--- src/rtl/bcd_seq_shifter.sv ---
// Sequential BCD digit shifter: moves a packed BCD operand left or right by a
// run-time digit count, one digit per clock, with guard/sticky/overflow reporting.
module bcd_seq_shifter #(
   parameter int NUM_DIGITS = 8,
   parameter int AMT_W      = $clog2(NUM_DIGITS + 1)
) (
   input  logic                    i_clk,
   input  logic                    i_rst,
   input  logic                    i_start,
   input  logic                    i_dir,
   input  logic [NUM_DIGITS*4-1:0] i_num,
   input  logic [3:0]              i_fill,
   input  logic [AMT_W-1:0]        i_amt,
   output logic [NUM_DIGITS*4-1:0] o_num,
   output logic [3:0]              o_guard,
   output logic                    o_sticky,
   output logic                    o_ovf,
   output logic                    o_err,
   output logic                    o_busy,
   output logic                    o_done
);

   localparam int W = NUM_DIGITS * 4;

   typedef enum logic [1:0] {IDLE, SHIFT, DONE} state_t;

   state_t           state_q, state_d;
   logic [W-1:0]     num_q, num_d;
   logic             dir_q, dir_d;
   logic [3:0]       fill_q, fill_d;
   logic [3:0]       guard_q, guard_d;
   logic             sticky_q, sticky_d;
   logic             ovf_q, ovf_d;
   logic             err_q, err_d;
   logic [AMT_W-1:0] cnt_q, cnt_d;

   logic [AMT_W-1:0] amtClamp;
   logic             startErr;

   // Shift distance saturates at the operand width; any non-BCD digit raises err.
   always_comb begin
      amtClamp = (i_amt > AMT_W'(NUM_DIGITS)) ? AMT_W'(NUM_DIGITS) : i_amt;
      startErr = (i_fill > 4'd9);
      for (int k = 0; k < NUM_DIGITS; k++) begin
         if (i_num[k*4 +: 4] > 4'd9) begin
            startErr = 1'b1;
         end
      end
   end

   always_ff @(posedge i_clk) begin
      if (i_rst) begin
         state_q  <= IDLE;
         num_q    <= '0;
         dir_q    <= 1'b0;
         fill_q   <= '0;
         guard_q  <= '0;
         sticky_q <= 1'b0;
         ovf_q    <= 1'b0;
         err_q    <= 1'b0;
         cnt_q    <= '0;
      end else begin
         state_q  <= state_d;
         num_q    <= num_d;
         dir_q    <= dir_d;
         fill_q   <= fill_d;
         guard_q  <= guard_d;
         sticky_q <= sticky_d;
         ovf_q    <= ovf_d;
         err_q    <= err_d;
         cnt_q    <= cnt_d;
      end
   end

   always_comb begin
      state_d  = state_q;
      num_d    = num_q;
      dir_d    = dir_q;
      fill_d   = fill_q;
      guard_d  = guard_q;
      sticky_d = sticky_q;
      ovf_d    = ovf_q;
      err_d    = err_q;
      cnt_d    = cnt_q;

      unique case (state_q)
         IDLE: begin
            if (i_start) begin
               num_d    = i_num;
               dir_d    = i_dir;
               fill_d   = i_fill;
               guard_d  = '0;
               sticky_d = 1'b0;
               ovf_d    = 1'b0;
               err_d    = startErr;
               cnt_d    = amtClamp;
               state_d  = (amtClamp != '0) ? SHIFT : DONE;
            end
         end
         SHIFT: begin
            // Sticky collects the previous guard before the new digit falls out.
            if (dir_q) begin
               num_d = {num_q[W-5:0], fill_q};
               ovf_d = ovf_q | (num_q[W-1 -: 4] != 4'd0);
            end else begin
               num_d    = {fill_q, num_q[W-1:4]};
               sticky_d = sticky_q | (guard_q != 4'd0);
               guard_d  = num_q[3:0];
            end
            cnt_d = cnt_q - AMT_W'(1);
            if (cnt_q == AMT_W'(1)) begin
               state_d = DONE;
            end
         end
         DONE: begin
            state_d = IDLE;
         end
         default: begin
            state_d = IDLE;
         end
      endcase
   end

   assign o_num    = num_q;
   assign o_guard  = guard_q;
   assign o_sticky = sticky_q;
   assign o_ovf    = ovf_q;
   assign o_err    = err_q;
   assign o_busy   = (state_q != IDLE);
   assign o_done   = (state_q == DONE);

endmodule
--- config.mk ---
export PLATFORM = ihp-sg13g2
export DESIGN_NAME = bcd_seq_shifter
export DESIGN_NICKNAME = d
export VERILOG_FILES = /design/src/rtl/bcd_seq_shifter.sv
export SDC_FILE = /design/constraint.sdc
export NUM_CORES = 1
export LEC_CHECK = 0
export CORE_ASPECT_RATIO = 0.75
export CORE_MARGIN = 17
export CORE_UTILIZATION = 30
export DETAILED_ROUTE_END_ITERATION = 8
export DONT_BUFFER_PORTS = 1
export PLACE_DENSITY = 0.52
export SYNTH_ARGS = -nofsm -noshare
export SYNTH_HDL_FRONTEND = slang
export SYNTH_SLANG_ARGS = --single-unit
--- constraint.sdc ---
create_clock -name i_clk -period 1.5 [get_ports i_clk]
set_clock_uncertainty 0.1 [all_clocks]
set_input_delay 0.3 -clock i_clk [delete_from_list [all_inputs] [get_ports i_clk]]
set_output_delay 0.3 -clock i_clk [all_outputs]
set_load 0.01 [all_outputs]
---- Word level (Yosys, flattened, before mapping) ----
Cells that the tools add are included.
operators by class
  reductions and logical operators ........ 11
  bitwise operators ....................... 2
  muxes and demuxes ....................... 26
  order comparisons ....................... 10
  equal/unequal tests ..................... 7
  $add $sub $neg .......................... 1
operators by type and width
  operator             number
  $mux 32              2
  $pmux 32 s2          1
  $gt 4x4->1 const B   10
  $mux 4               4
  $pmux 4 s2           2
  $reduce_bool 4->1    3
  $mux 1               11
  $ne 2x2->1 const B   4
  $mux 2               3
  $reduce_and 2->1     3
  $reduce_and 3->1     2
  $eq 4x1->1 const B   1
  $pmux 1 s2           2
  $pmux 2 s2           1
  $reduce_bool 2->1    2
  $sub 4x1->4 const B  1
  $eq 2x1->1 const B   1
  $eq 2x2->1 const B   1
  $logic_not 2->1      1
  $or 1x1->1           2
word-level totals
  bits in registers ....................... 50
  input bits .............................. 44
  logic and storage cells ................. 66

---- Longest topological paths before layout ----
Gate-level depths: netlist of the first run.
  depth in word-level cells ............... 9
  mapped depth ............................ 7
  depth with buffers taken out ............ 4

---- Worst setup path after synthesis of the first run ----
Ideal clock, no wire load.
  path kind ............................... reg2out
  from .................................... reg state_q[1]
  to ...................................... out o_done
  buffers on the path ..................... 2
  arrival ................................. 0.592 ns
  path slack .............................. 0.508 ns
  stages on the path, launching flop included .. 5
  cells stage by stage .................... dfrbpq_1 -> inv_1 -> buf_2 -> buf_1 -> nor2_1
between the ends
  word-level cells in the longest chain between the ends .. 1
RTL lines
  what                    line  text
  from (decl)             27    state_t state_q, state_d;
  from (signal assigned)  63    state_q <= state_d;
  $eq 2x2->1              130   assign o_done = (state_q == DONE);
  to (decl)               20    output logic o_done
Every way passes these cells.

---- Worst setup path after layout of the first run ----
  from .................................... reg state_q[0]
  to ...................................... reg num_q[15], in the netlist o_num[15]
between the ends
  word-level cells in the longest chain between the ends .. 3
RTL lines
  what                                                                     line  text
  $eq 2x1->1 / $logic_not 2->1 (equally long branches)                     86    unique case (state_q)
  $reduce_bool 2->1 (no source line) / $ne 2x2->1 (equally long branches)  -
  $reduce_and 2->1 (no source line)                                        -
  to (signal assigned)                                                     64    num_q <= num_d;
  to (decl)                                                                28    logic [W-1:0] num_q, num_d;
Parallel ways exist; a longest one is shown, timed or not.
A chain may end at the register's enable or synchronous reset.

==> impl_metrics.csv, run 1 <==
group,metric,value,unit
yosys,synth_area_leader_cell,"dfrbpq_1",
worst_setup_path,crit_start,"state_q[0]",
worst_setup_path,crit_type,"flop to flop",
sta,finalSetupViolCount,0,
place,port_buffers,0,
finish,antennaDiodeCount,0,
grt,grt_pass1_vias,2920,
power,ir_drop,3890,uV
sta,setup_tns,0,ns
sta,hold_violations,0,
worst_setup_path,crit_arrival,1.21,ns
clock_network,post-cts-setup-buffer-count,0,
clock_network,clockBufferDepth,2,
worst_setup_path,rr_worst_depth,4,
yosys,ys.warnings.count,1,
detailed_routing,routedWlPerCell,31.6,um
clock_network,cts-root-buf,"buf_8",
worst_setup_path,path_max_fanout,8,
yosys,synth_cell_types,30,
yosys,synthTopCellsByArea,"dfrbpq_1, nand2b_1, a221oi_1, o21ai_1, nand3_1",
finish,final_net_count,520,
clock_network,postCtsHoldBufs,0,
yosys,synth_cells,411,
yosys,syn-cell-area,5840,um2
floorplan,tapCellCount,0,
min_path,min_from,"i_rst",
clock_network,cts.sinks,50,
detailed_routing,drtIter0Drc,129,
finish,fillCellCount,1286,
detailed_routing,postRouteAntennaNets,0,
sta,slew-limit-headroom,87.5,%
yosys,synth_seq_area_share,41.9,%
sta,period_minus_slack,1.27,ns
finish,synthToLayoutAreaGrowth,8.45,%
floorplan,dieWidth,195,um
min_path,worstHoldPathCells,1,
detailed_routing,drtPass1Iterations,4,
sta,timing.final.crit_share,85.0,%
floorplan,die_y,155,um
clock_network,cts_tree,"built",
clock_network,postCtsResizedCells,0,
power,power_leakage,794,nW
grt,grt_max_degree,51,
detailed_routing,route.detailed.drc,0,
grt,grt_pass1_wl,22.3,mm
yosys,synthTopCellsByCount,"nand2b_1, dfrbpq_1, nand2_1",
finish,drive_gt1_share,4.17,%
grt,track_usage,6.72,%
floorplan,die-area,30200,um2
sta,max_freq,785,MHz
worst_setup_path,reg2reg_from,"state_q[0]",
detailed_routing,wl,15.2,mm
floorplan,coreArea,18800,um2
yosys,synth.top_cell.area_share,41.9,%
worst_setup_path,crit_path_end_kind,"flop",
grt,antenna_found_initial,0,
floorplan,rows,31,
worst_setup_path,cp.required,1.44,ns
sta,drv_fanout,0,
floorplan,ios,85,
min_path,hold_path_class,"primary input to flop",
sta,worst-slew-pin-transition,0.315,ns
clock_network,cts-buffers-inserted,9,
sta,slew_viol_final,0,
yosys,ys_ff_latch,50,
detailed_routing,viasPerCell,6.10,
clock_network,insertion_delay,0.18,ns
yosys,ys.flop_type,"dfrbpq_1",
place,dp_slack,0.236,ns
place,hpwl,12.0,mm
run_status,status,"finished, final reports clean",
sta,rsz0062_at_grt,"no",
yosys,yosysMostFrequentCell,"nand2b_1",
detailed_routing,dr_total_vias,2930,
job,maxCapViolCount,0,
clock_network,clk_pin_slew_worst_paths,0.03,ns
clock_network,cts_htree_levels,3,
yosys,avgSynthCellArea,14.2,um2
floorplan,start_util,31.0,%
sta,setup_ws,0.225,ns
worst_setup_path,cp-start-kind,"flop",
power,power_density,543,nW/um2
grt,grt_overflow,0,
place,gp_congestion,0.538,
==> through the flow <==
step,utilization (%),instance area [um2],hold WS (ns),total power [W],instances
after floorplan,-,6200,0.181,0.00251,460
after global placement,32.3,6090,0.199,0.00264,465
after detailed placement,32.3,6090,0.204,0.00265,465
after CTS,33.6,6330,0.0894,0.00347,480
after global routing,33.6,6330,0.0881,0.00360,480
final,33.6,6330,0.0809,0.00344,480
==> report_power, final <==
group	total [W]	internal [W]	switching, W
combinational	0.000488	0.000203	0.000285
clock	0.000813	0.000454	0.000358
sequential	0.00214	0.00199	0.000152
total	0.00344	0.00264	0.000795
==> critical path, cell delays in order, from the launching register on <==
cell and delay [ns]:
dfrbpq_1 0.24, buf_2 0.14, o21ai_1 0.26, buf_1 0.26, a221oi_1 0.14
==> per-layer routing <==
metal	part of all wire (%)	routed length (um)	global-route usage (%)
Metal5	0.22	33	0
Metal2	49	7460	15.3
Metal4	1.2	181	0
Metal3	49	7510	12.0
==> logic make-up after synthesis <==
logic type,share of synthesized area (%)
mux,0.621
simple gates,27.9
other cells,0.124
buf+inv,10.5
compound gates,18.9
flops,41.9
==> path summary, 6_finish.rpt <==
path	to	slack, ns
worst max-delay path	o_num[15]	0.23
worst min-delay path	o_ovf	0.08
worst max register to register	o_num[15]	0.23
worst min register to register	cnt_q[3]	0.21
==> state kept, by name, indices dropped and copies added (netlist names) <==
register  count
o_num        32
cnt_q         4
fill_q        4
o_guard       4
state_q       2
dir_q         1
o_err         1
o_ovf         1
o_sticky      1
==> cell type report <==
cell class / count / area [um2] / share of cell area [%]
timing repair buffer: 40 / 305 / 4.81
sequential: 50 / 2450 / 38.7
clock buffer: 9 / 212 / 3.35
tie: 50 / 363 / 5.73
clock inverter: 6 / 32.7 / 0.516
multi-input combinational: 288 / 2770 / 43.7
inverter: 37 / 201 / 3.18
==> layout by cell type (no fill, tap or decap) <==
cell and instances:
or4_1 1, or3_1 1, nand4_1 2, nand2_1 48, and4_1 1, nor4_1 5, nor2b_1 2, mux2_1 2
a221oi_1 33, nor2_2 1, a21oi_1 18, o21ai_1 44, buf_8 9, nor2_1 11, or2_1 1, buf_2 4
dfrbpq_1 50, buf_4 1, nand3_1 39, nand2b_2 3, inv_1 43, nor2b_2 1, nand2b_1 66, a21oi_2 1
a22oi_1 1, a21o_1 3, buf_1 35, nor3_1 4, tiehi 50
Power figures use the tool's default switching activity.
==> run 2, diff against run 1 <==
Settings changed: ABC_AREA from default to 1, PLACE_DENSITY 0.52 to 0.54.
Clock period 1.5 ns to 1 ns, I/O delays scaled along.
==> impl_metrics.csv, run 2 <==
group,metric,value,unit
yosys,synth_seq_area_share,47.7,%
grt,grt_pass1_wl,21.0,mm
yosys,synth_area_leader_cell,"dfrbpq_1",
detailed_routing,drtIter0Drc,178,
grt,grt_pass1_vias,2920,
floorplan,die-area,27300,um2
detailed_routing,routedWlPerCell,30.1,um
finish,final_cell_mix,"a21oi_1, tiehi, o21ai_1, dfrbpq_1",
worst_setup_path,cp.required,0.95,ns
worst_setup_path,path_max_fanout,7,
worst_setup_path,cp-start-kind,"flop",
grt,track_usage,7.06,%
sta,setup_tns,-0.957,ns
power,share_comb_of_total_power,16.9,%
sta,slew_viol_final,0,
clock_network,cts-buffers-inserted,9,
clock_network,clockBufferDepth,2,
finish,finalNonFillerCells,474,
detailed_routing,wl,14.3,mm
place,place_area,5890,um2
yosys,synth.top_cell.area_share,47.7,%
power,intPower,0.00407,W
finish,postLayoutCoreUtil,39.2,%
sta,hold_violations,0,
power,clkPwrFrac,23.0,%
run_status,violations,"negative setup slack",
floorplan,die_y,147,um
worst_setup_path,crit_chain,"inv_2 -> nor2_2 -> nand2_2 -> buf_1 -> buf_8 -> nor2_1 -> a21oi_1 -> a21oi_1",
finish,layout_commonest_cell,"a21oi_1",
sta,drv_fanout,0,
place,hpwl,11.4,mm
power,ir_drop,15200,uV
clock_network,cts_htree_levels,3,
yosys,synthTopCellsByArea,"dfrbpq_1, a21oi_1, o21ai_1, nor2_1, inv_1",
sta,rsz0062_at_grt,"yes",
yosys,yosysMostFrequentCell,"a21oi_1",
yosys,synthTopCellsByCount,"a21oi_1, nor2_1, dfrbpq_1",
finish,antennaDiodeCount,0,
worst_setup_path,cp_common_cell,"a21oi_1",
worst_setup_path,crit_path_end_kind,"flop",
yosys,synth_cells,367,
finish,drive_gt1_share,17.7,%
clock_network,cts_tree,"built",
yosys,ys.warnings.count,1,
yosys,avgSynthCellArea,14.0,um2
place,port_buffers,0,
clock_network,cts-root-buf,"buf_8",
sta,max_freq,940,MHz
finish,finalInstanceArea,6480,um2
floorplan,start_util,31.1,%
min_path,hold_path_class,"primary input to flop",
clock_network,cts.sinks,50,
detailed_routing,dr_total_vias,2760,
finish,final_net_count,514,
worst_setup_path,crit_family,"simple AND/OR/NAND/NOR gates",
worst_setup_path,crit_arrival,1.02,ns
sta,setup_ws,-0.0635,ns
detailed_routing,postRouteAntennaNets,0,
worst_setup_path,crit_type,"flop to flop",
floorplan,coreArea,16500,um2
place,dp_slack,-0.0866,ns
floorplan,tapCellCount,0,
grt,antenna_found_initial,0,
sta,period_minus_slack,1.06,ns
worst_setup_path,critPathMaxStageDelay,0.21,ns
detailed_routing,route.detailed.drc,0,
worst_setup_path,cp_slowest_cell,"dfrbpq_2",
power,seqPwrFrac,60.1,%
yosys,ys.flop_type,"dfrbpq_1",
finish,synthToLayoutAreaGrowth,26.0,%
clock_network,insertion_delay,0.18,ns
detailed_routing,drtPass1Iterations,4,
yosys,ys_ff_latch,50,
power,power_density,826,nW/um2
job,maxCapViolCount,0,
place,post-place-cells,452,
sta,finalSetupViolCount,38,
sta,worst-slew-pin-transition,0.185,ns
run_status,status,"finished with violations",
sta,slew-limit-headroom,92.6,%
sta,timing.final.crit_share,106,%
floorplan,ios,85,
power,swShare,23.9,%
grt,grt_overflow,0,
power,power_leakage,658,nW
power,p_sw,0.00128,W
yosys,syn-cell-area,5140,um2
floorplan,dieWidth,185,um
yosys,synth_cell_types,24,
worst_setup_path,path_buf_inv,3,
detailed_routing,viasPerCell,5.82,
grt,grt_max_degree,9,
clock_network,clk_pin_slew_worst_paths,0.03,ns
floorplan,rows,29,
place,gp_congestion,0.522,
finish,largest_register_ffs,32,
## run 2: power groups by stage
stage                     Clock [W]  Combinational [W]  Sequential, W
final                       0.00123           0.000904        0.00322
after global routing        0.00133            0.00101        0.00325
after global placement            0           0.000781        0.00324
after CTS                   0.00127           0.000830        0.00322
after detailed placement          0           0.000786        0.00324
after floorplan                   0           0.000524        0.00316
## run 2: metrics by stage
step                total power, W  hold WS [ns]
finish                     0.00535        0.0374
global route               0.00560        0.0323
CTS                        0.00532        0.0279
detailed placement         0.00403         0.158
global placement           0.00402         0.160
floorplan                  0.00368         0.153
## run 2: cell families (layout without fill, tap and decap cells)
logic type,after synthesis,in the layout,share of synthesized area [%]
AO/OA/AOI/OAI,159,159,28.7
AND/OR/NAND/NOR,92,92,14.0
buffers and inverters,65,123,9.46
flip-flops,50,50,47.7
other,1,50,0.141
## run 2: path summary, 6_finish.rpt
check              from  depth (start not counted)  slack, ns        to
min               i_rst                          2       0.04     o_err
max          state_q[0]                          8      -0.06  o_num[1]
max reg2reg  state_q[0]                          8      -0.06  o_num[1]
min reg2reg    cnt_q[3]                          2       0.21  cnt_q[3]
## run 2: what timing repair did
item,CTS,global route
hold buffers,1,0
endpoints found under the hold margin,4,0
setup endpoints to repair,47,52
setup buffers,2,5
resized for setup,20,31
pin swaps,5,17
## run 2: layer usage
| layer | up-vias | track usage [%] | routed length, um |
|---|---|---|---|
| Metal1 | 1447 | - | - |
| Metal2 | 1252 | 15.1 | 6670 |
| Metal3 | 61 | 13.2 | 7320 |
| Metal4 | 0 | 0.0328 | 275 |
| Metal5 | - | 0 | 0 |
## run 2: cell type report
class                   instances  area [um2]
fillers                      1070       10000
flip-flops and latches         50        2450
multi-input cells             251        2340
repair buffers                 64         824
tie cells                      50         363
inverters                      44         256
clock buffers                   9         212
clock inverters                 6        32.7
